This run uses the ASAP7 PDK with modified .lib files. The gates' delay, capacitance and power values were changed, so the results differ from those of the original ASAP7. The other PDK files (.lef, .gds, wire RC) are unchanged.

## src/rtl/safety_monitor_pkg.sv

```systemverilog
// Shared constants and types for the N-channel over-current safety monitor.
// Status-word layout, default clear address and scan FSM encoding live here.
package safety_monitor_pkg;

    typedef enum logic [1:0] {
        ST_IDLE  = 2'd0,
        ST_SCAN  = 2'd1,
        ST_DRAIN = 2'd2
    } scan_state_t;

    localparam logic [15:0] CLR_ADDR_DEFAULT = 16'h0009;
    localparam int          OVERRUN_BIT      = 31;
    localparam int          CNT_W            = 8;

    // Offset-binary zero point for a word of width w.
    function automatic logic [31:0] midscale(input int w);
        return 32'd1 << (w - 1);
    endfunction

    // Channel index width; a single channel still needs one bit.
    function automatic int idx_width(input int n);
        return (n > 1) ? $clog2(n) : 1;
    endfunction

endpackage

```

## src/rtl/safety_cmp_stage.sv

```systemverilog
// Two-stage magnitude / limit compare, time-shared across channels.
// Stage 1 registers both magnitudes; stage 2 is the combinational limit check.
module safety_cmp_stage
    import safety_monitor_pkg::*;
#(
    parameter int                DATA_W = 16,
    parameter logic [DATA_W-1:0] TOL    = 16'h0100,
    parameter int                CHAN_W = 2
) (
    input  logic              clk,
    input  logic              reset,
    input  logic              issue_valid,
    input  logic [CHAN_W-1:0] issue_chan,
    input  logic [DATA_W-1:0] fb,
    input  logic [DATA_W-1:0] cmd,
    output logic              retire_valid,
    output logic [CHAN_W-1:0] retire_chan,
    output logic              fault
);

    localparam logic [DATA_W-1:0] MID = DATA_W'(midscale(DATA_W));

    // Code 0 yields exactly MID, which still fits in DATA_W bits.
    function automatic logic [DATA_W-1:0] mag(input logic [DATA_W-1:0] x);
        return (x >= MID) ? (x - MID) : (MID - x);
    endfunction

    logic [DATA_W-1:0] fb_mag_reg;
    logic [DATA_W-1:0] cmd_mag_reg;
    logic              valid_reg;
    logic [CHAN_W-1:0] chan_reg;
    logic [DATA_W+1:0] limit;

    always_ff @(posedge clk or posedge reset) begin
        if (reset) begin
            fb_mag_reg  <= '0;
            cmd_mag_reg <= '0;
            valid_reg   <= 1'b0;
            chan_reg    <= '0;
        end else begin
            valid_reg <= issue_valid;
            if (issue_valid) begin
                fb_mag_reg  <= mag(fb);
                cmd_mag_reg <= mag(cmd);
                chan_reg    <= issue_chan;
            end
        end
    end

    // Two guard bits keep 2*cmd_mag + TOL from wrapping.
    assign limit        = {1'b0, cmd_mag_reg, 1'b0} + {2'b00, TOL};
    assign fault        = valid_reg && ({2'b00, fb_mag_reg} > limit);
    assign retire_valid = valid_reg;
    assign retire_chan  = chan_reg;

endmodule

```

## src/rtl/safety_monitor.sv

```systemverilog
// N-channel over-current monitor: snapshot on strobe, serial scan through one
// shared compare pipeline, per-channel debounce and latched amp disables.
module safety_monitor
    import safety_monitor_pkg::*;
#(
    parameter int                NUM_CHAN   = 4,
    parameter int                DATA_W     = 16,
    parameter logic [DATA_W-1:0] TOL        = 16'h0100,
    parameter int                TRIP_COUNT = 4,
    parameter logic [15:0]       CLR_ADDR   = CLR_ADDR_DEFAULT
) (
    input  logic                       sysclk,
    input  logic                       reset,
    input  logic                       sample_valid,
    input  logic [NUM_CHAN*DATA_W-1:0] cur_fb,
    input  logic [NUM_CHAN*DATA_W-1:0] cur_cmd,
    input  logic                       reg_wen,
    input  logic [15:0]                reg_waddr,
    input  logic [31:0]                reg_wdata,
    output logic [31:0]                reg_rdata,
    output logic [NUM_CHAN-1:0]        amp_disable,
    output logic                       scan_done,
    output logic                       overrun
);

    localparam int               IDX_W    = idx_width(NUM_CHAN);
    localparam logic [IDX_W-1:0] LAST_IDX = IDX_W'(NUM_CHAN - 1);
    localparam logic [CNT_W-1:0] TRIP     = CNT_W'(TRIP_COUNT);

    scan_state_t state_reg, state_next;
    logic [IDX_W-1:0] idx_reg, idx_next;
    logic capture, issue, scan_done_next, strobe_overrun;
    logic scan_done_reg, overrun_reg, overrun_next;
    logic clr_write;

    logic [NUM_CHAN-1:0][DATA_W-1:0] snap_fb_reg;
    logic [NUM_CHAN-1:0][DATA_W-1:0] snap_cmd_reg;

    logic             retire_valid;
    logic [IDX_W-1:0] retire_chan;
    logic             fault;

    always_comb begin
        state_next     = state_reg;
        idx_next       = idx_reg;
        capture        = 1'b0;
        issue          = 1'b0;
        scan_done_next = 1'b0;
        strobe_overrun = 1'b0;
        case (state_reg)
            ST_IDLE: begin
                if (sample_valid) begin
                    capture    = 1'b1;
                    idx_next   = '0;
                    state_next = ST_SCAN;
                end
            end
            ST_SCAN: begin
                issue          = 1'b1;
                strobe_overrun = sample_valid;
                if (idx_reg == LAST_IDX) begin
                    state_next = ST_DRAIN;
                end else begin
                    idx_next = idx_reg + IDX_W'(1);
                end
            end
            ST_DRAIN: begin
                strobe_overrun = sample_valid;
                scan_done_next = 1'b1;
                state_next     = ST_IDLE;
            end
            default: state_next = ST_IDLE;
        endcase
    end

    assign clr_write    = reg_wen && (reg_waddr == CLR_ADDR);
    // A new overrun in the same cycle as its clear keeps the flag set.
    assign overrun_next = (overrun_reg && !(clr_write && reg_wdata[OVERRUN_BIT])) || strobe_overrun;

    always_ff @(posedge sysclk or posedge reset) begin
        if (reset) begin
            state_reg     <= ST_IDLE;
            idx_reg       <= '0;
            snap_fb_reg   <= '0;
            snap_cmd_reg  <= '0;
            scan_done_reg <= 1'b0;
            overrun_reg   <= 1'b0;
        end else begin
            state_reg     <= state_next;
            idx_reg       <= idx_next;
            scan_done_reg <= scan_done_next;
            overrun_reg   <= overrun_next;
            if (capture) begin
                snap_fb_reg  <= cur_fb;
                snap_cmd_reg <= cur_cmd;
            end
        end
    end

    safety_cmp_stage #(
        .DATA_W (DATA_W),
        .TOL    (TOL),
        .CHAN_W (IDX_W)
    ) u_cmp (
        .clk          (sysclk),
        .reset        (reset),
        .issue_valid  (issue),
        .issue_chan   (idx_reg),
        .fb           (snap_fb_reg[idx_reg]),
        .cmd          (snap_cmd_reg[idx_reg]),
        .retire_valid (retire_valid),
        .retire_chan  (retire_chan),
        .fault        (fault)
    );

    genvar gi;
    generate
        for (gi = 0; gi < NUM_CHAN; gi++) begin : g_chan
            logic [CNT_W-1:0] cnt_reg, cnt_next;
            logic             dis_reg, dis_next;
            logic             hit, trip, clr;

            always_comb begin
                hit      = retire_valid && (retire_chan == IDX_W'(gi));
                clr      = clr_write && reg_wdata[gi];
                cnt_next = cnt_reg;
                dis_next = dis_reg;
                trip     = 1'b0;
                if (hit) begin
                    if (fault) begin
                        if (cnt_reg < TRIP) begin
                            cnt_next = cnt_reg + CNT_W'(1);
                        end
                        trip = (cnt_next == TRIP);
                    end else begin
                        cnt_next = '0;
                    end
                end
                // Fail-safe: a trip in the same cycle overrides a clear.
                if (clr && !trip) begin
                    cnt_next = '0;
                    dis_next = 1'b0;
                end
                if (trip) begin
                    dis_next = 1'b1;
                end
            end

            always_ff @(posedge sysclk or posedge reset) begin
                if (reset) begin
                    cnt_reg <= '0;
                    dis_reg <= 1'b0;
                end else begin
                    cnt_reg <= cnt_next;
                    dis_reg <= dis_next;
                end
            end

            assign amp_disable[gi] = dis_reg;
        end
    endgenerate

    always_comb begin
        reg_rdata                 = '0;
        reg_rdata[NUM_CHAN-1:0]   = amp_disable;
        reg_rdata[OVERRUN_BIT]    = overrun_reg;
    end

    assign scan_done = scan_done_reg;
    assign overrun   = overrun_reg;

    logic unused_wdata;
    assign unused_wdata = ^reg_wdata[OVERRUN_BIT-1:NUM_CHAN];

endmodule

```

## config.mk

```make
export PLATFORM = asap7
export DESIGN_NAME = safety_monitor
export DESIGN_NICKNAME = d
export VERILOG_FILES = /design/src/rtl/safety_monitor_pkg.sv /design/src/rtl/safety_cmp_stage.sv /design/src/rtl/safety_monitor.sv
export SDC_FILE = /design/constraint.sdc
export NUM_CORES = 1
export LEC_CHECK = 0
export BUFFER_PORTS_ARGS = -buffer_cell BUFx2_ASAP7_75t_R
export CAP_MARGIN = 15
export CORE_AREA = 3 3 25.2 25.4
export CORNER = TC
export DETAILED_ROUTE_END_ITERATION = 8
export DIE_AREA = 0 0 28.2 28.4
export PLACE_DENSITY = 0.51
export SLEW_MARGIN = 40
export SYNTH_ARGS = -nofsm -noshare
export SYNTH_HDL_FRONTEND = slang
export SYNTH_SLANG_ARGS = --single-unit
export TC_NLDM_LIB_FILES = /design/modified/asap7sc7p5t_AO_RVT_TT_nldm_211120.lib /design/modified/asap7sc7p5t_INVBUF_RVT_TT_nldm_220122.lib /design/modified/asap7sc7p5t_OA_RVT_TT_nldm_211120.lib /design/modified/asap7sc7p5t_SIMPLE_RVT_TT_nldm_211120.lib /design/modified/asap7sc7p5t_SEQ_RVT_TT_nldm_220123.lib
```

## constraint.sdc

```tcl
# times in ps, capacitances in fF
create_clock -name sysclk -period 840 [get_ports sysclk]
set_input_delay 168 -clock sysclk [delete_from_list [all_inputs] [get_ports sysclk]]
set_output_delay 168 -clock sysclk [all_outputs]
set_load 0.5 [all_outputs]
```

## asap7_excerpts/config.mk

```make
# Excerpt of asap7/config.mk
# The design's config.mk overrides what is set with ?=.
export DONT_USE_CELLS          = *x1p*_ASAP7* *xp*_ASAP7*
export DONT_USE_CELLS          += SDF* ICG*
export IO_PLACER_H             ?= M4
export IO_PLACER_V             ?= M5
export PLACE_DENSITY ?= 0.60
export MIN_ROUTING_LAYER       ?= M2
export MIN_CLK_ROUTING_LAYER   ?= M4
export MAX_ROUTING_LAYER       ?= M7
```

## asap7_excerpts/tech.lef

```lef
# Excerpt of asap7/lef/asap7_tech_1x_201209.lef
LAYER M1
  TYPE ROUTING ;
  DIRECTION VERTICAL ;
  PITCH 0.036 ;
  WIDTH 0.018 ;
END M1
LAYER M2
  TYPE ROUTING ;
  DIRECTION HORIZONTAL ;
  WIDTH 0.018 ;
  PITCH 0.045 0.036 ;
END M2
LAYER M3
  TYPE ROUTING ;
  DIRECTION VERTICAL ;
  PITCH 0.036 ;
  WIDTH 0.018 ;
END M3
LAYER M4
  TYPE ROUTING ;
  DIRECTION HORIZONTAL ;
  PITCH 0.048 ;
  WIDTH 0.024 ;
END M4
LAYER M5
  TYPE ROUTING ;
  DIRECTION VERTICAL ;
  PITCH 0.048 ;
  WIDTH 0.024 ;
END M5
LAYER M6
  TYPE ROUTING ;
  DIRECTION HORIZONTAL ;
  PITCH 0.064 ;
  WIDTH 0.032 ;
END M6
LAYER M7
  TYPE ROUTING ;
  DIRECTION VERTICAL ;
  PITCH 0.064 ;
  WIDTH 0.032 ;
  TYPE ROUTING ;
  DIRECTION VERTICAL ;
END M7
# Excerpt of asap7/lef/asap7sc7p5t_28_R_1x_220121a.lef
SITE asap7sc7p5t
  CLASS CORE ;
  SIZE 0.054 BY 0.270 ;
END asap7sc7p5t
```

## asap7_excerpts/setRC.tcl

```tcl
# Excerpt of asap7/setRC.tcl
# kohm/um and fF/um, for estimates until the routed wires are extracted.
set_layer_rc -layer M2 -resistance 4.62311E-02 -capacitance 1.84542E-01
set_layer_rc -layer M3 -resistance 3.63251E-02 -capacitance 1.53955E-01
set_layer_rc -layer M4 -resistance 2.03083E-02 -capacitance 1.89434E-01
set_layer_rc -layer M5 -resistance 1.93005E-02 -capacitance 1.71593E-01
set_layer_rc -layer M6 -resistance 1.18619E-02 -capacitance 1.76146E-01
set_layer_rc -layer M7 -resistance 1.25311E-02 -capacitance 1.47030E-01
set_wire_rc -signal -resistance 3.23151E-02 -capacitance 1.73323E-01
set_wire_rc -clock -resistance 5.13971E-02 -capacitance 1.44549E-01
```

## asap7_excerpts/modified/cells.lib

```liberty
/* Modified .lib (not the original ASAP7 values) */
/* An excerpt, not the whole library; the values are the modified ones that the flow read. Cells:
   for some kinds of gate, the type with the most instances after synthesis of run 1. Some cells of
   the worst setup path after layout of run 1 are included. Delay tables are given for some arcs of
   that path, cut to the rows and columns near its slews and loads. Where several tables fit an
   arc's edges, the slowest sets its delay; tables that set no delay on this path are left out. The
   other tables are samples, cut to their first index points. Units and nominal conditions, the same
   in each file, are given once. Everything else is left out. */
/* /design/modified/asap7sc7p5t_AO_RVT_TT_nldm_211120.lib (modified) */
library (asap7sc7p5t_AO_RVT_TT_nldm_211120) {
  delay_model : table_lookup;
  capacitive_load_unit (1,ff);
  leakage_power_unit : "1pW";
  time_unit : "1ps";
  voltage_unit : "1V";
  input_threshold_pct_fall : 50;
  input_threshold_pct_rise : 50;
  nom_voltage : 0.7;
  output_threshold_pct_fall : 50;
  output_threshold_pct_rise : 50;
  slew_lower_threshold_pct_fall : 10;
  slew_lower_threshold_pct_rise : 10;
  slew_upper_threshold_pct_fall : 90;
  slew_upper_threshold_pct_rise : 90;
  lu_table_template (delay_template_7x7_x1) {
    variable_1 : input_net_transition;
    variable_2 : total_output_net_capacitance;
  }
  cell (AO21x1_ASAP7_75t_R) {
    area : 0.08748;
    leakage_power () {
      value : 84.9331;
    }
    pin (Y) {
      direction : output;
      function : "(A1 * A2) + (B)";
      timing () {
        related_pin : "B";
        timing_sense : positive_unate;
        timing_type : combinational;
        when : "(!A1 * A2)";
        cell_fall (delay_template_7x7_x1) {
          index_1 ("10, 20");
          index_2 ("2.88, 5.76, 11.52");
          values ( \
            "30.6771, 40.4516, 59.4326", \
            "33.25, 43.0318, 62.0182" \
          );
        }
      }
    }
    pin (A1) {
      direction : input;
      capacitance : 0.66167;
    }
    pin (A2) {
      direction : input;
      capacitance : 0.678324;
    }
    pin (B) {
      direction : input;
      capacitance : 0.679177;
    }
  }
}
/* /design/modified/asap7sc7p5t_INVBUF_RVT_TT_nldm_220122.lib (modified) */
library (asap7sc7p5t_INVBUF_RVT_TT_nldm_211120) {
  lu_table_template (delay_template_7x7_x1) {
    variable_1 : input_net_transition;
    variable_2 : total_output_net_capacitance;
  }
  cell (BUFx16f_ASAP7_75t_R) {
    area : 0.32076;
    pin (Y) {
      direction : output;
      function : "A";
      timing () {
        related_pin : "A";
        timing_sense : positive_unate;
        timing_type : combinational;
        cell_fall (delay_template_7x7_x1) {
          index_1 ("10, 20, 40, 80");
          index_2 ("23.04, 46.08");
          values ( \
            "31.4956, 38.6831", \
            "35.9901, 43.1824", \
            "44.2374, 51.4514", \
            "56.221, 63.6797" \
          );
        }
      }
    }
    pin (A) {
      direction : input;
      capacitance : 1.99059;
    }
  }
  cell (BUFx2_ASAP7_75t_R) {
    area : 0.0729;
    leakage_power () {
      value : 81.8556;
    }
    pin (Y) {
      direction : output;
      function : "A";
    }
    pin (A) {
      direction : input;
      capacitance : 0.454137;
    }
  }
  cell (INVx1_ASAP7_75t_R) {
    area : 0.04374;
    leakage_power () {
      value : 50.6472;
    }
    pin (Y) {
      direction : output;
      function : "!A";
      timing () {
        related_pin : "A";
        timing_sense : negative_unate;
        timing_type : combinational;
        cell_rise (delay_template_7x7_x1) {
          index_1 ("5, 10");
          index_2 ("0.72, 1.44, 2.88");
          values ( \
            "6.83808, 9.74284, 15.4197", \
            "8.61237, 11.4997, 17.1398" \
          );
        }
      }
    }
    pin (A) {
      direction : input;
      capacitance : 0.632327;
    }
  }
}
/* /design/modified/asap7sc7p5t_OA_RVT_TT_nldm_211120.lib (modified) */
library (asap7sc7p5t_OA_RVT_TT_nldm_211120) {
  lu_table_template (delay_template_7x7_x1) {
    variable_1 : input_net_transition;
    variable_2 : total_output_net_capacitance;
  }
  power_lut_template (power_template_7x7_x1) {
    variable_1 : input_transition_time;
    variable_2 : total_output_net_capacitance;
  }
  cell (OA21x2_ASAP7_75t_R) {
    area : 0.10206;
    leakage_power () {
      value : 160.04;
    }
    pin (Y) {
      direction : output;
      function : "(A1 * B) + (A2 * B)";
      timing () {
        related_pin : "A2";
        timing_sense : positive_unate;
        timing_type : combinational;
        cell_fall (delay_template_7x7_x1) {
          index_1 ("10, 20, 40, 80");
          index_2 ("1.44, 2.88");
          values ( \
            "30.1354, 34.2928", \
            "33.9161, 38.0719", \
            "41.1384, 45.3182", \
            "51.5149, 55.952" \
          );
        }
      }
      internal_power () {
        related_pin : "B";
        when : "(!A1 * A2)";
        rise_power (power_template_7x7_x1) {
          index_1 ("5, 10");
          index_2 ("1.44, 2.88, 5.76");
          values ( \
            "0.197377, 0.206915, 0.216592", \
            "0.193169, 0.20242, 0.212344" \
          );
        }
      }
    }
    pin (A1) {
      direction : input;
      capacitance : 0.521403;
    }
    pin (A2) {
      direction : input;
      capacitance : 0.549798;
    }
    pin (B) {
      direction : input;
      capacitance : 0.538295;
    }
  }
}
/* /design/modified/asap7sc7p5t_SIMPLE_RVT_TT_nldm_211120.lib (modified) */
library (asap7sc7p5t_SIMPLE_RVT_TT_nldm_211120) {
  lu_table_template (delay_template_7x7_x1) {
    variable_1 : input_net_transition;
    variable_2 : total_output_net_capacitance;
  }
  power_lut_template (power_template_7x7_x1) {
    variable_1 : input_transition_time;
    variable_2 : total_output_net_capacitance;
  }
  cell (AND2x2_ASAP7_75t_R) {
    area : 0.08748;
    leakage_power () {
      value : 131.812;
    }
    pin (Y) {
      direction : output;
      function : "(A * B)";
      timing () {
        related_pin : "A";
        timing_sense : positive_unate;
        timing_type : combinational;
        cell_rise (delay_template_7x7_x1) {
          index_1 ("5, 10");
          index_2 ("1.44, 2.88");
          values ( \
            "25.5081, 30.2117", \
            "27.0981, 31.7876" \
          );
        }
      }
    }
    pin (A) {
      direction : input;
      capacitance : 0.473659;
    }
    pin (B) {
      direction : input;
      capacitance : 0.515796;
    }
  }
  cell (NAND2x1_ASAP7_75t_R) {
    area : 0.08748;
    leakage_power () {
      value : 87.5861;
    }
    pin (Y) {
      direction : output;
      function : "(!A) + (!B)";
      timing () {
        related_pin : "A";
        timing_sense : negative_unate;
        timing_type : combinational;
        cell_rise (delay_template_7x7_x1) {
          index_1 ("5, 10, 20");
          index_2 ("0.72, 1.44, 2.88");
          values ( \
            "8.71676, 11.2067, 16.0632", \
            "10.1577, 12.7294, 17.5696", \
            "13.2306, 15.7538, 20.654" \
          );
        }
      }
      internal_power () {
        related_pin : "B";
        rise_power (power_template_7x7_x1) {
          index_1 ("5, 10");
          index_2 ("0.72, 1.44");
          values ( \
            "0.35095, 0.36491", \
            "0.337143, 0.348081" \
          );
        }
      }
    }
    pin (A) {
      direction : input;
      capacitance : 0.831754;
    }
    pin (B) {
      direction : input;
      capacitance : 0.831878;
    }
  }
  cell (NOR2x1_ASAP7_75t_R) {
    area : 0.08748;
    leakage_power () {
      value : 49.2377;
    }
    pin (Y) {
      direction : output;
      function : "(!A * !B)";
      timing () {
        related_pin : "A";
        timing_sense : negative_unate;
        timing_type : combinational;
        cell_rise (delay_template_7x7_x1) {
          index_1 ("5, 10");
          index_2 ("0.72, 1.44");
          values ( \
            "9.97086, 12.985", \
            "11.5862, 14.6242" \
          );
        }
      }
    }
    pin (A) {
      direction : input;
      capacitance : 1.04141;
    }
    pin (B) {
      direction : input;
      capacitance : 1.05787;
    }
  }
  cell (OR2x2_ASAP7_75t_R) {
    area : 0.08748;
    leakage_power () {
      value : 132.164;
    }
    pin (Y) {
      direction : output;
      function : "(A) + (B)";
    }
    pin (A) {
      direction : input;
      capacitance : 0.587792;
    }
    pin (B) {
      direction : input;
      capacitance : 0.604086;
    }
  }
  cell (OR4x2_ASAP7_75t_R) {
    area : 0.11664;
    pin (Y) {
      direction : output;
      function : "(A) + (B) + (C) + (D)";
      timing () {
        related_pin : "B";
        timing_sense : positive_unate;
        timing_type : combinational;
        cell_fall (delay_template_7x7_x1) {
          index_1 ("20, 40");
          index_2 ("5.76, 11.52");
          values ( \
            "71.2961, 85.9468", \
            "77.0746, 91.7181" \
          );
        }
      }
    }
    pin (A) {
      direction : input;
      capacitance : 0.689332;
    }
    pin (B) {
      direction : input;
      capacitance : 0.639829;
    }
    pin (C) {
      direction : input;
      capacitance : 0.636056;
    }
    pin (D) {
      direction : input;
      capacitance : 0.656256;
    }
  }
  cell (TIEHIx1_ASAP7_75t_R) {
    area : 0.04374;
    leakage_power () {
      value : 0.561173;
    }
    pin (H) {
      direction : output;
      function : "1";
    }
  }
  cell (XNOR2x2_ASAP7_75t_R) {
    area : 0.16038;
    leakage_power () {
      value : 245.998;
    }
    pin (Y) {
      direction : output;
      function : "(A * B) + (!A * !B)";
    }
    pin (A) {
      direction : input;
      capacitance : 1.20609;
    }
    pin (B) {
      direction : input;
      capacitance : 1.16603;
    }
  }
  cell (XOR2x2_ASAP7_75t_R) {
    area : 0.16038;
    pin (Y) {
      direction : output;
      function : "(A * !B) + (!A * B)";
      timing () {
        related_pin : "B";
        timing_sense : negative_unate;
        timing_type : combinational;
        when : "A";
        cell_rise (delay_template_7x7_x1) {
          index_1 ("10, 20");
          index_2 ("1.44, 2.88");
          values ( \
            "30.8474, 34.2589", \
            "33.9655, 37.3766" \
          );
        }
      }
    }
    pin (A) {
      direction : input;
      capacitance : 1.14184;
    }
    pin (B) {
      direction : input;
      capacitance : 1.20532;
    }
  }
}
/* /design/modified/asap7sc7p5t_SEQ_RVT_TT_nldm_220123.lib (modified) */
library (asap7sc7p5t_SEQ_RVT_TT_nldm_220123) {
  lu_table_template (delay_template_7x7) {
    variable_1 : input_net_transition;
    variable_2 : total_output_net_capacitance;
  }
  power_lut_template (passive_power_template_7x1) {
    variable_1 : input_transition_time;
  }
  cell (DFFASRHQNx1_ASAP7_75t_R) {
    area : 0.37908;
    leakage_power () {
      value : 181.79;
    }
    pin (QN) {
      direction : output;
      function : "IQN";
      timing () {
        related_pin : "CLK";
        timing_sense : non_unate;
        timing_type : rising_edge;
        cell_fall (delay_template_7x7) {
          index_1 ("5, 10, 20, 40");
          index_2 ("0.72, 1.44");
          values ( \
            "59.1174, 65.6903", \
            "61.0514, 67.6394", \
            "64.8453, 71.4351", \
            "71.2388, 77.8365" \
          );
        }
      }
    }
    pin (CLK) {
      direction : input;
      capacitance : 0.541592;
      internal_power () {
        when : "(!D * !RESETN * !SETN * !QN)";
        rise_power (passive_power_template_7x1) {
          index_1 ("5, 10, 20");
          values ( \
            "0.301726, 0.298442, 0.292928" \
          );
        }
      }
    }
    pin (D) {
      direction : input;
      capacitance : 0.657164;
    }
    pin (RESETN) {
      direction : input;
      capacitance : 0.865554;
    }
    pin (SETN) {
      direction : input;
      capacitance : 1.26296;
    }
    ff (IQN,IQNN) {
      clear : "!SETN";
      clocked_on : "CLK";
      next_state : "!D";
      preset : "!RESETN";
    }
  }
}
```

The following results are with the modified .lib, not the original.
* After elaboration in Yosys (flattened, before gate mapping) *
Cells that the tools add are included.

operators by class
  $add $sub $neg = 10
  multipliers = 0
  div/mod/pow operators = 0
  magnitude comparators = 8
  eq/ne operators = 14
  shifts and indexed selects = 0
  mux-type cells = 57
  bitwise logic cells = 0
  reduce and logical (&&, ||, !) cells = 36

operator list
  cell                                                                     number
  8-bit 2-to-1 mux                                                         24
  16-bit binary-select mux with 2-bit select                               2
  16-bit 2-to-1 mux                                                        4
  8-bit by 1-bit adder with 8-bit output (second input constant)           4
  8-bit by 3-bit equality test with 1-bit output (second input constant)   4
  16-bit greater-or-equal comparator (second input constant)               2
  8-bit by 3-bit < comparator with 1-bit output (second input constant)    4
  16-bit subtractor (first input constant)                                 2
  16-bit subtractor (second input constant)                                2
  1-bit 2-to-1 mux                                                         21
  17-bit by 9-bit adder with 18-bit output (second input constant)         1
  16-bit by 18-bit > comparator with 1-bit output                          1
  2-bit nonzero test                                                       9
  16-bit by 4-bit equality test with 1-bit output (second input constant)  1
  1-bit logical AND                                                        16
  2-bit equality test (second input constant)                              4
  2-bit 2-to-1 mux                                                         4
  2-bit one-hot mux with 2 select lines                                    2
  2-bit inequality test (second input constant)                            3
  1-bit zero test                                                          5
  2-bit by 1-bit equality test with 1-bit output (second input constant)   2
  2-bit zero test                                                          2
  2-bit by 3-bit < comparator with 1-bit output (second input constant)    1
  3-bit AND reduction                                                      1
  4 further kinds                                                          4

storage, ports and cells
  register bits after elaboration = 205
  latch bits = 0
  memory bits (writable) = 0
  ROM bits = 0
  output and inout port bits = 38
  word-level logic and storage cells = 149
  memories = 0

* Depth between registers and ports, before layout *
Gate-level depths: netlist of run 1.

  word-level depth = 12
  mapped depth = 12
  gate-level depth less buffers = 8

* By module *
From an unflattened synthesis of run 1, not the netlist that was laid out.

unflattened totals
  cells, all modules = 1187
  area total of the unflattened synthesis = 168.268 sq um

by module, submodules not included
  module            instances  cells an instance  area each (sq um)
  safety_monitor    1          885                128.435
  safety_cmp_stage  1          302                39.833

* Worst setup path before layout of run 1 *
OpenSTA, ideal clock, no wires.

  path kind = input -> register
  start point = in reg_waddr[1]
  end point = reg g_chan[0].cnt_reg[2]
  arrival time = 459.2 ps
  path slack = 351.6 ps
  cell stages on the path = 7
  buffers on the path = 0
  path through = OR4x1 -> OR5x1 -> NOR3x1 -> AND2x2 -> NOR2x1 -> OR4x1 -> AOI21x1

on the way
  word-level cells in the longest chain between the ends = 5
  elaborated cells between the ends (all ways) = 6
  those cells by class = eq/ne: 1; mux: 1; reduce/logical: 4

ends and longest elaborated chain
  element                                                 RTL line               text
  from (decl)                                             safety_monitor.sv:18   input logic [15:0] reg_waddr,
  16-bit by 4-bit equality test with 1-bit output (*)     safety_monitor.sv:76   assign clr_write = reg_wen && (reg_waddr == CLR_ADDR);
  1-bit logical AND (*)                                   safety_monitor.sv:76
  1-bit logical AND (*)                                   safety_monitor.sv:125  clr = clr_write && reg_wdata[gi];
  1-bit logical AND (*)                                   safety_monitor.sv:140  if (clr && !trip) begin
  8-bit 2-to-1 mux or 2-bit nonzero test (tied branches)  n/a
  to (signal assigned)                                    safety_monitor.sv:154  cnt_reg <= cnt_next;
  to (decl)                                               safety_monitor.sv:119  logic [CNT_W-1:0] cnt_reg, cnt_next;

Mark *: on every way between the ends. The rest lies on a longest branch, timed or not.
A chain may end at the register's enable or synchronous reset.

* Worst setup path after layout of run 1 *
  start point = reg idx_reg[0]
  end point = reg u_cmp.fb_mag_reg[13]

on the way
  word-level cells in the longest chain between the ends = 4
  elaborated cells between the ends (all ways) = 6
  those cells by class = add/sub: 2; order compare: 1; mux: 3

ends and longest elaborated chain
  element                                                                  RTL line                text
  from (decl)                                                              safety_monitor.sv:31    logic [IDX_W-1:0] idx_reg, idx_next;
  from (signal assigned)                                                   safety_monitor.sv:90    idx_reg <= idx_next;
  16-bit binary-select mux with 2-bit select (*)                           safety_monitor.sv:109   .fb (snap_fb_reg[idx_reg]),
  16-bit 2-to-1 mux (implied by the code) (*)                              safety_monitor.sv:109
  16-bit subtractor or 16-bit greater-or-equal comparator (tied branches)  safety_cmp_stage.sv:25  return (x >= MID) ? (x - MID) : (MID - x);
  16-bit 2-to-1 mux (*)                                                    safety_cmp_stage.sv:25
  to (signal assigned)                                                     safety_cmp_stage.sv:43  fb_mag_reg <= mag(fb);
  to (decl)                                                                safety_cmp_stage.sv:28  logic [DATA_W-1:0] fb_mag_reg;

Mark *: on every way between the ends. The rest lies on a longest branch, timed or not. The select of a mux whose other input is x is not followed.

* The excerpt's cells in the synthesized netlist of run 1 *
cells by type
  cell                           number  area (sq um)
  DFFASRHQNx1                    205     77.711
  NAND2x1                        186     16.271
  OA21x2                         162     16.534
  BUFx2                          96      6.998
  INVx1                          87      3.805
  AO21x1                         74      6.474
  NOR2x1                         42      3.674
  OR2x2                          39      3.412
  AND2x2                         30      2.624
  XNOR2x2                        18      2.887
  XOR2x2                         14      2.245
  OR4x2                          1       0.117
  TIEHIx1                        1       0.044
  types not in the excerpt (33)  234     26.769
  all cells                      1189    169.565

* Worst setup path after layout of run 1, arc by arc *
Loads are pin plus wire capacitance. Wire resistance can move a delay away from a plain table lookup.

start of the path
  path kind = register -> register
  clock arrival at the launching flip-flop = 105.6 ps

arc by arc
  cell         timing arc  edges       wire delay to the input (ps)  input transition (ps)  fanout  load (fF)  arc delay (ps)  arrival at the output (ps)
  DFFASRHQNx1  CLK->QN     rise->fall  0.0                           18.1                   1       1.03       67.0            172.6
  BUFx6f       A->Y        fall->fall  0.0                           26.8                   12      13.28      34.6            207.2
  BUFx16f      A->Y        fall->fall  4.1                           29.9                   35      30.73      36.3            247.7
  BUFx16f      A->Y        fall->fall  16.2                          58.1                   35      28.00      45.2            309.1
  OA211x2      A2->Y       fall->fall  16.6                          59.3                   1       0.72       54.8            380.4
  AO21x1       B->Y        fall->fall  0.0                           18.5                   4       3.83       35.7            416.1
  OR4x2        B->Y        fall->fall  0.6                           33.1                   7       6.01       75.3            492.0
  OR3x2        A->Y        fall->fall  1.0                           41.9                   4       3.89       59.9            553.0
  OA21x2       A2->Y       fall->fall  0.8                           29.5                   1       1.39       37.2            590.9
  XOR2x2       B->Y        fall->rise  0.1                           14.1                   1       1.27       31.7            622.7
  AO21x2       A2->Y       rise->rise  0.2                           11.2                   1       0.76       20.7            643.6

at the end point
  arrival time = 643.7 ps
  required time = 919.6 ps
  path slack = 276.0 ps

The following results are with the modified .lib, not the original.
==> impl_results.md, run 1 <==
* Clock Latency Late Sink at 107 ps
* Final wirelength at slightly below 4000 um
* Post-layout min period at approximately 560 ps
* Sinks on Clock Net at 205
* Critical path class: reg2reg
* Run status: finished clean
* Count leader, synth: DFFASRHQNx1
* Ys Warns at 1
* CTS Hold Bufs at 0
* Width of the die at 28.2 um
* Die area at roughly 800 um2
* M2 Use GR at 0.131
* Critical path data arrival time at 644 ps
* I/O Pins at 218
* Max-slew violation count at 0
* Initial Utilization at 0.346
* RSZ-0062 raised after global routing: false
* Hpwl dp at slightly below 3000 um
* Critical path launch point type: register
* Routed len/inst at about 2.4 um
* WP buf/inv at 3
* First DRT Iteration DRCs at 275
* Final setup TNS at 0 ps
* Total chip power at 2110 uW
* Hold crit path type: in2async
* Root Buffer: BUFx8
* M4 Use GR at 0.0278
* Routability cong. at around 0.53
* Share of the synthesized area in the top cell type at 0.458
* Die Height at 28.4 um
* M3 usage at 0.100
* Drt drc at 0
* Max Clk Rate at roughly 1800 MHz
* Worst Tran Pin Value at around 190 ps
* Largest net degree at the start of global routing at 96
* Congestion Overflow GR at 0
* Skew final at 10.3 ps
* Clk slew on worst S/H paths at between 15 and 20 ps
* First-pass DRT Iterations at 3
* Synth Register Bits at 205
* Final ANT Viol Nets at 0
* Slowest-stage cell, CP: OR4x2
* Synth top area cells: DFFASRHQNx1 46%, OA21x2 9.8%, NAND2x1 9.6%
* Seq/Total Area, Yosys at 0.458
* Max-Cap Viols at 0
* Critical-path maximum fanout at 35
* Mapped Cells at ~1,200
* Core area at between 400 and 500 um2
* Vias in the first global route at roughly 10,000
* Area delta synth->final at 18.6%
* Fill cells at approximately 2,500
* Leak at 0.104 uW
* Total number of vias at 11,300
* Cell type with the largest total area after synthesis: DFFASRHQNx1
* Clock tree buffer depth at 3
* Vias per cell at between 6 and 7
* Synth Cell Area at approximately 170 um2
* Port buffer count at around 160
* PwrDens at around 10,000 nW/um2
* Diodes inserted at 0
* First-pass GRT wire length at 5960 um
* Period Utilization, post-route at 0.671
* Num rows at around 80
* Delay-heaviest family, CP: compound AO/OA/AOI/OAI gates
* Setup Viol. Count Final at 0
* Share of cells above drive strength 1 at 0.352
* Primary FF master, synth: DFFASRHQNx1
* Setup bufs post-CTS at 0
* Crit path top cell by count: BUFx16f
* Slew margin rel. at 0.410
* CTS tree: built
* Post-synthesis area per instance at 0.143 um2
* Async SR Flop Fraction at 1.00
* Worst path required time at around 920 ps
* Final Hold Vio Count at 0
* Nets at approximately 1,700
* Sequence of cells on the critical path: BUFx6f > BUFx16f > BUFx16f > OA211x2 > AO21x1 > OR4x2 > OR3x2 > OA21x2 > XOR2x2 > AO21x2
* Worst setup EP type: register
* CTS resizes at 0
* Clock buffer count from CTS at 17
* Unique cell type count in the Yosys netlist at 46
* Global Route Usage Sum at 0.0581
* Gr busiest metal: M2
* H-tree levels at 1
* Max stage delay on crit path at about 75 ps
* Top cells by count, synth: 205 x DFFASRHQNx1, 186 x NAND2x1, 162 x OA21x2
* Worst VDD drop at 2.83 mV
==> per-stage QoR <==
| step | worst slack, ps | utilization | cell area [um2] | hold slack, ps | std cells |
|---|---|---|---|---|---|
| CTS | 265 | 0.403 | 197 | 65.7 | 1677 |
| finish | 276 | 0.410 | 201 | 65.0 | 1689 |
| floorplan | 23.3 | - | 180 | 63.0 | 1419 |
| global placement | 276 | 0.385 | 189 | 65.7 | 1645 |
| detailed placement | 273 | 0.386 | 189 | 65.8 | 1648 |
| global route | 270 | 0.410 | 201 | 58.8 | 1689 |
==> layer usage <==
layer	vias up	wire [um]
M3	444	1660
M6	0	0
M7	-	0
M4	154	408
M1	4354	-
M2	6385	1570
M5	4	326
==> placed cells by master, fill, tap and decap left out, drive strengths merged, types with 2 or more instances in the layout <==
cell / count
NAND3: 2
AO31: 2
OR4: 20
DFFASRHQN: 205
AO211: 2
AND5: 5
NAND2: 186
OAI21: 38
BUF: 211
OR2: 39
OR3: 27
TIEHI: 205
NOR2: 42
NOR3: 5
AO21: 77
OA211: 41
TIELO: 27
OA22: 2
AND4: 5
XOR2: 14
OR5: 4
OAI22: 2
AO221: 2
AOI21: 15
OA21: 162
AOI22: 2
AND3: 30
CKINVDC: 2
AND2: 30
AO22: 4
INV: 92
XNOR2: 20
==> path summary, 6_finish.rpt <==
check / cells after the start / end / startpoint / slack (ps)
worst min-delay path: 2 / g_chan[0].cnt_reg[5]$_DFFE_PP0P_ / reset / 65
max in group asynchronous: 7 / snap_fb_reg[51]$_DFFE_PP0P_ / reset / 522
worst min register to register: 1 / g_chan[1].cnt_reg[4]$_DFFE_PP0P_ / g_chan[1].cnt_reg[4]$_DFFE_PP0P_ / 65
worst max-delay path: 10 / u_cmp.fb_mag_reg[13]$_DFFE_PP0P_ / idx_reg[0]$_DFFE_PP0P_ / 276
min in group sysclk: 1 / g_chan[1].cnt_reg[4]$_DFFE_PP0P_ / g_chan[1].cnt_reg[4]$_DFFE_PP0P_ / 65
worst max register to register: 10 / u_cmp.fb_mag_reg[13]$_DFFE_PP0P_ / idx_reg[0]$_DFFE_PP0P_ / 276
==> power breakdown <==
group / internal [uW] / switching [uW]
combinational: 656 / 465
sequential: 523 / 109
clock: 234 / 125
==> cell type report <==
type | instances | area, um2 | share of cell area
clock buffers | 24 | 7.38 | 0.0367
well taps | 164 | 4.78 | 0.0238
multi-input cells | 783 | 79.0 | 0.393
clock inverters | 5 | 0.889 | 0.00442
repair buffers | 187 | 17.2 | 0.0856
inverters | 89 | 4.01 | 0.0199
tie cells | 232 | 10.1 | 0.0505
flip-flops and latches | 205 | 77.7 | 0.386
==> logic make-up after synthesis <==
family,count (synthesis),share of synthesized area
XOR/XNOR,34,0.0323
AND/OR/NAND/NOR,395,0.211
other,2,0.000516
AO/OA/AOI/OAI,354,0.223
buffers and inverters,199,0.0755
flip-flops,205,0.458
No activity file was read; power rests on OpenSTA's default activity.
==> run 2: changes to the inputs <==
- clock period: 840 -> 588 ps (I/O delays scaled with it)
The following results are with the modified .lib, not the original.
==> run 2 against run 1 <==
Against the previous run:
- wire length rose by 0.38%
- flip-flop and latch count did not move
- hold slack got worse by 34 ps
- largest cell class unchanged
==> impl_results.md, run 2 (same netlist as run 1, synthesis figures left out) <==
* Run status: finished clean
* Diodes inserted at 0 (unchanged)
* CTS tree: built
* Worst path required time at 666 ps (-253 ps)
* Final ANT Viol Nets at 0 (unchanged)
* CTS Hold Bufs at 0 (unchanged)
* Clock tree buffer depth at 3 (unchanged)
* Final Hold Vio Count at 0 (unchanged)
* Final setup TNS at 0 ps (unchanged)
* Total chip power at 2900 uW (+38%)
* Worst Tran Pin Value at 181 ps (-7.57 ps)
* Width of the die at 28.2 um (unchanged)
* Critical path data arrival time at 609 ps (-35 ps)
* Vias in the first global route at 10,200 (-1.9%)
* First-pass DRT Iterations at 4 (+1)
* Core area at 490 um2 (unchanged)
* Die Height at 28.4 um (unchanged)
* Setup Viol. Count Final at 0 (unchanged)
* PwrDens at 14,800 nW/um2 (+41%)
* Sw frac at 0.341 (+0.00991)
* Hold crit path type: in2async
* Sw Pwr at 989 uW (+42%)
* Critical path launch point type: register
* WHS at 30.8 ps (-34.3 ps)
* Final wirelength at 3990 um (+0.38%)
* Share of cells above drive strength 1 at 0.352 (-0.000425)
* Routability cong. at 0.541 (+2.3%)
* I/O Pins at 218 (unchanged)
* Placed Area at 190 um2 (+0.58%)
* Fill cells at 2,511 (+0.92%)
* First DRT Iteration DRCs at 238 (-13%)
* Most frequent cells in the layout: 205 x DFFASRHQNx1, 205 x TIEHIx1, 186 x NAND2x1
* Internal power at 1910 uW (+36%)
* Sinks on Clock Net at 205 (unchanged)
* Drt drc at 0 (unchanged)
* RSZ-0062 raised after global routing: false
* Max Clk Rate at 1890 MHz (+6.4%)
* Largest net degree at the start of global routing at 69 (-28%)
* Routed len/inst at 2.36 um (+0.44%)
* Sequential share of power at 0.309 (+0.010)
* Port buffer count at 163 (unchanged)
* Power share of the clock group at 0.146 (-0.024)
* CTS resizes at 0 (unchanged)
* Vias per cell at 6.79 (+1.1%)
* Worst VDD drop at 3.52 mV (+25%)
* Skew final at 10.1 ps (-0.282 ps)
* Worst setup EP type: register
* Comb pwr share at 0.545 (+0.014)
* Post-route design area at 196 um2 (-2.4%)
* Critical-path maximum fanout at 38 (+8.6%)
* Total number of vias at 11,500 (+1.1%)
* Critical path class: reg2reg
* Period Utilization, post-route at 0.902 (+0.230)
* Post-layout min period at 530 ps (-33.7 ps)
* Congestion Overflow GR at 0 (unchanged)
* Global Route Usage Sum at 0.0577 (-0.000422)
* Area delta synth->final at 15.8%
* Clk slew on worst S/H paths at 18 ps (about the same)
* Setup bufs post-CTS at 0 (unchanged)
* Clock buffer count from CTS at 17 (unchanged)
* Leak at 0.0995 uW (-4.7%)
* H-tree levels at 1 (unchanged)
* First-pass GRT wire length at 5910 um (-0.87%)
* Max-Cap Viols at 0 (unchanged)
* Hpwl dp at 2980 um (+2.6%)
* Slew margin rel. at 0.433 (+0.0236)
* Root Buffer: BUFx8
* Die area at 801 um2 (unchanged)
* Clock Latency Late Sink at 104 ps (-3 ps)
* Initial Utilization at 0.346 (unchanged)
* Nets at 1,696 (+0.059%)
* Max-slew violation count at 0 (unchanged)
* Num rows at 82 (unchanged)
## run 2: cell types whose count changed in the layout (fill, tap and decap cells not counted)
cell,change
BUFx12,-1
INVx4,-1
INVx2,+1
BUFx6f,-1
INVx3,-2
BUFx16f,-11
INVx5,+2
BUFx5,+5
BUFx3,+14
CKINVDCx5p33,-2
INVx6,+1
BUFx24,-4
BUFx10,-2
## run 2: final cells by class
class                           instances  area (um2)  share of cell area
Clock buffer                           23        5.80              0.0296
Clock inverter                          4       0.379             0.00193
Inverter                               89        4.02              0.0205
Multi-Input combinational cell        783        79.0               0.402
Sequential cell                       205        77.7               0.396
Tap cell                              164        4.78              0.0244
Tie cell                              232        10.1              0.0517
Timing Repair Buffer                  188        14.5              0.0740
## run 2: through the flow
stage	std cells	util	setup slack (ps)
floorplan	1419	-	116
detailed placement	1661	0.388	65.8
CTS	1688	0.401	64.2
global route	1688	0.401	46.1
global placement	1661	0.388	68.2
finish	1688	0.401	57.7
## run 2: power by group through the flow
stage | clock [uW] | combinational [uW] | sequential, uW
floorplan | 0 | 1500 | 881
global placement | 0 | 1580 | 910
detailed placement | 0 | 1590 | 910
CTS | 433 | 1590 | 899
global route | 445 | 1660 | 911
finish | 425 | 1580 | 897
## run 2: path summary, 6_finish.rpt
kind | cells after the start | slack, ps | endpoint | start
max | 10 | 58 | u_cmp.cmd_mag_reg[13]$_DFFE_PP0P_ | idx_reg[0]$_DFFE_PP0P_
min | 2 | 31 | snap_cmd_reg[16]$_DFFE_PP0P_ | reset
max reg2reg | 10 | 58 | u_cmp.cmd_mag_reg[13]$_DFFE_PP0P_ | idx_reg[0]$_DFFE_PP0P_
min reg2reg | 1 | 65 | g_chan[0].cnt_reg[7]$_DFFE_PP0P_ | g_chan[0].cnt_reg[7]$_DFFE_PP0P_
max in group asynchronous | 3 | 386 | snap_fb_reg[45]$_DFFE_PP0P_ | reset
min in group sysclk | 2 | 32 | g_chan[3].cnt_reg[1]$_DFFE_PP0P_ | reg_wdata[3]
## run 2: metal layers
metal	global-route usage	vias to the layer above	wire length, um
M7	0	-	0
M5	0.0300	0	323
M1	-	4354	-
M3	0.0964	511	1600
M6	0	0	0
M2	0.130	6454	1610
M4	0.0301	145	446
## run 2: worst max-delay path: stages, from the launching register on
cell         delay [ps]
DFFASRHQNx1          66
BUFx6f               46
BUFx6f               57
NAND2x1              12
OA211x2              43
AO21x1               32
OR4x1                80
OR4x1                66
AND3x1               30
OR3x1                41
OAI21x1              13
==> run 3: changes to the inputs <==
- GPL_TIMING_DRIVEN: not set -> 0
- PLACE_DENSITY: 0.51 -> not set
The following results are with the modified .lib, not the original.
==> run 3 against run 2 <==
Against the previous run:
- clock power up 18%
- count of clock-buffer cells in the layout up 2
- clock skew down 0.61 ps
- utilization up 1.8 points
- fmax down 3.2%
- sequential share of layout area down 1.7 points
- largest power group unchanged
==> impl_results.md, run 3 (same netlist as run 1, synthesis figures left out) <==
* Worst Tran Pin Value at 119 ps (-62.2 ps)
* First DRT Iteration DRCs at 245 (+2.9%)
* Worst path required time at 668 ps (about the same)
* Commonest non-fill, non-tap cell in the layout: BUFx2
* Routability cong. at 0.557 (+3.0%)
* Final ANT Viol Nets at 0 (unchanged)
* Most frequent cells in the layout: 259 x BUFx2, 205 x DFFASRHQNx1, 205 x TIEHIx1
* Global Route Usage Sum at 0.0634 (+0.00575)
* Skew final at 9.45 ps (-0.605 ps)
* Reg2reg end: u_cmp.fb_mag_reg[13]$_DFFE_PP0P_
* Hold crit path type: in2async
* Max stage delay on crit path at 96 ps (+16 ps)
* Critical path class: reg2reg
* I/O Pins at 218 (unchanged)
* WHS at 17.4 ps (-13.4 ps)
* Fill cells at 2,438 (-2.9%)
* Largest net degree at the start of global routing at 59 (-14%)
* CTS tree: built
* M2 Wirelength at 1570 um (-2.7%)
* Setup Viol. Count Final at 0 (unchanged)
* Core area at 490 um2 (unchanged)
* Worst setup EP type: register
* Max-slew violation count at 0 (unchanged)
* Sequence of cells on the critical path: INVx2 > BUFx2 > OA211x2 > OR4x1 > OR4x2 > OR3x2 > OA21x2 > XOR2x2 > AO21x2
* Num rows at 82 (unchanged)
* Period Utilization, post-route at 0.932 (+0.0303)
* Leak at 0.108 uW (+8.2%)
* Final Hold Vio Count at 0 (unchanged)
* Critical path launch point type: register
* Post-layout min period at 548 ps (+17.8 ps)
* Vias in the first global route at 11,000 (+8.2%)
* Slew margin rel. at 0.628 (+0.194)
* Nets at 1,784 (+5.2%)
* Critical-path maximum fanout at 10 (-74%)
* Max Clk Rate at 1820 MHz (-3.2%)
* PwrDens at 15,000 nW/um2 (+1.2%)
* RSZ-0062 raised after global routing: false
* CTS resizes at 0 (unchanged)
* Final WS setup at 39.9 ps (-17.8 ps)
* Routed len/inst at 2.43 um (+2.8%)
* CTS Hold Bufs at 0 (unchanged)
* Total number of vias at 12,000 (+4.9%)
* Worst reg2reg path depth at 9 (-1)
* Clock tree buffer depth at 3 (unchanged)
* Run status: finished clean
* Setup WS pre-CTS at 48.8 ps (-17.0 ps)
* Placed cell count at 1,750 (+5.4%)
* Congestion Overflow GR at 0 (unchanged)
* Clock buffer count from CTS at 16 (-1)
* Critical path data arrival time at 628 ps (+19 ps)
* Crit Reg-Reg Startpoint: idx_reg[1]$_DFFE_PP0P_
* Hpwl dp at 3450 um (+16%)
* Max-Cap Viols at 0 (unchanged)
* Final setup TNS at 0 ps (unchanged)
* First-pass GRT wire length at 6430 um (+8.7%)
* Die area at 801 um2 (unchanged)
* DR WL M4 at 563 um (+26%)
* Clock Latency Late Sink at 104 ps (about the same)
* Die Height at 28.4 um (unchanged)
* Final wirelength at 4320 um (+8.3%)
* R2R setup slack at 40 ps (-18 ps)
* Width of the die at 28.2 um (unchanged)
* Setup bufs post-CTS at 0 (unchanged)
* Worst VDD drop at 3.84 mV (+9.1%)
* Diodes inserted at 0 (unchanged)
* WL M3 at 1970 um (+23%)
* Slowest-stage cell, CP: DFFASRHQNx1
* Layout Cells excl Fill at 1,778 (+5.3%)
* Sinks on Clock Net at 205 (unchanged)
* Root Buffer: BUFx8
* H-tree levels at 1 (unchanged)
* Clk slew on worst S/H paths at 23 ps (+5 ps)
* Port buffer count at 163 (unchanged)
* First-pass DRT Iterations at 4 (unchanged)
* Area delta synth->final at 21.1%
* Vias per cell at 6.76 (-0.40%)
* Drt drc at 0 (unchanged)
* Share of cells above drive strength 1 at 0.387 (+0.0355)
* Initial Utilization at 0.346 (unchanged)
## run 3: critical path, delay by kind of cell, from the launching register on
kind	cells	cell delay [ps]
AND/OR/NAND/NOR	3	196
flip-flops	1	96
XOR/XNOR	1	31
buffers and inverters	2	80
AO/OA/AOI/OAI	3	115
## run 3: per-layer routing
metal | vias to the layer above | track usage
M2 | 6712 | 0.133
M6 | 0 | 0
M5 | 2 | 0.0193
M1 | 4532 | -
M3 | 641 | 0.124
M4 | 140 | 0.0339
M7 | - | 0
## run 3: worst max path at each step
stage | startpoint | to | depth (start not counted)
floorplan | idx_reg[1]$_DFFE_PP0P_ | u_cmp.fb_mag_reg[11]$_DFFE_PP0P_ | 9
global placement | reset | snap_fb_reg[42]$_DFFE_PP0P_ | 2
detailed placement | idx_reg[1]$_DFFE_PP0P_ | u_cmp.fb_mag_reg[11]$_DFFE_PP0P_ | 9
CTS | idx_reg[1]$_DFFE_PP0P_ | u_cmp.fb_mag_reg[13]$_DFFE_PP0P_ | 9
global route | idx_reg[1]$_DFFE_PP0P_ | u_cmp.fb_mag_reg[13]$_DFFE_PP0P_ | 9
finish | idx_reg[1]$_DFFE_PP0P_ | u_cmp.fb_mag_reg[13]$_DFFE_PP0P_ | 9
## run 3: through the flow
stage          area, um2  power, uW   util
4_1_cts              205       3090  0.419
2_1_floorplan        180       2380      -
3_5_place_dp         198       2590  0.403
5_1_grt              205       3170  0.419
3_3_place_gp         196       2580  0.400
6_report             205       3070  0.419
## run 3: final cells by class
cell class / count / area [um2] / share of cell area
multi-input combinational: 783 / 79.0 / 0.385
sequential: 205 / 77.7 / 0.378
timing repair buffer: 167 / 13.2 / 0.0641
tie: 232 / 10.1 / 0.0494
buffer: 110 / 8.86 / 0.0432
clock buffer: 25 / 7.41 / 0.0361
tap: 164 / 4.78 / 0.0233
inverter: 89 / 4.04 / 0.0197
clock inverter: 3 / 0.277 / 0.00135
## run 3: report_power, final
group | internal [uW] | total [uW] | switching (uW)
combinational | 966 | 1690 | 722
clock | 331 | 500 | 170
sequential | 746 | 887 | 140
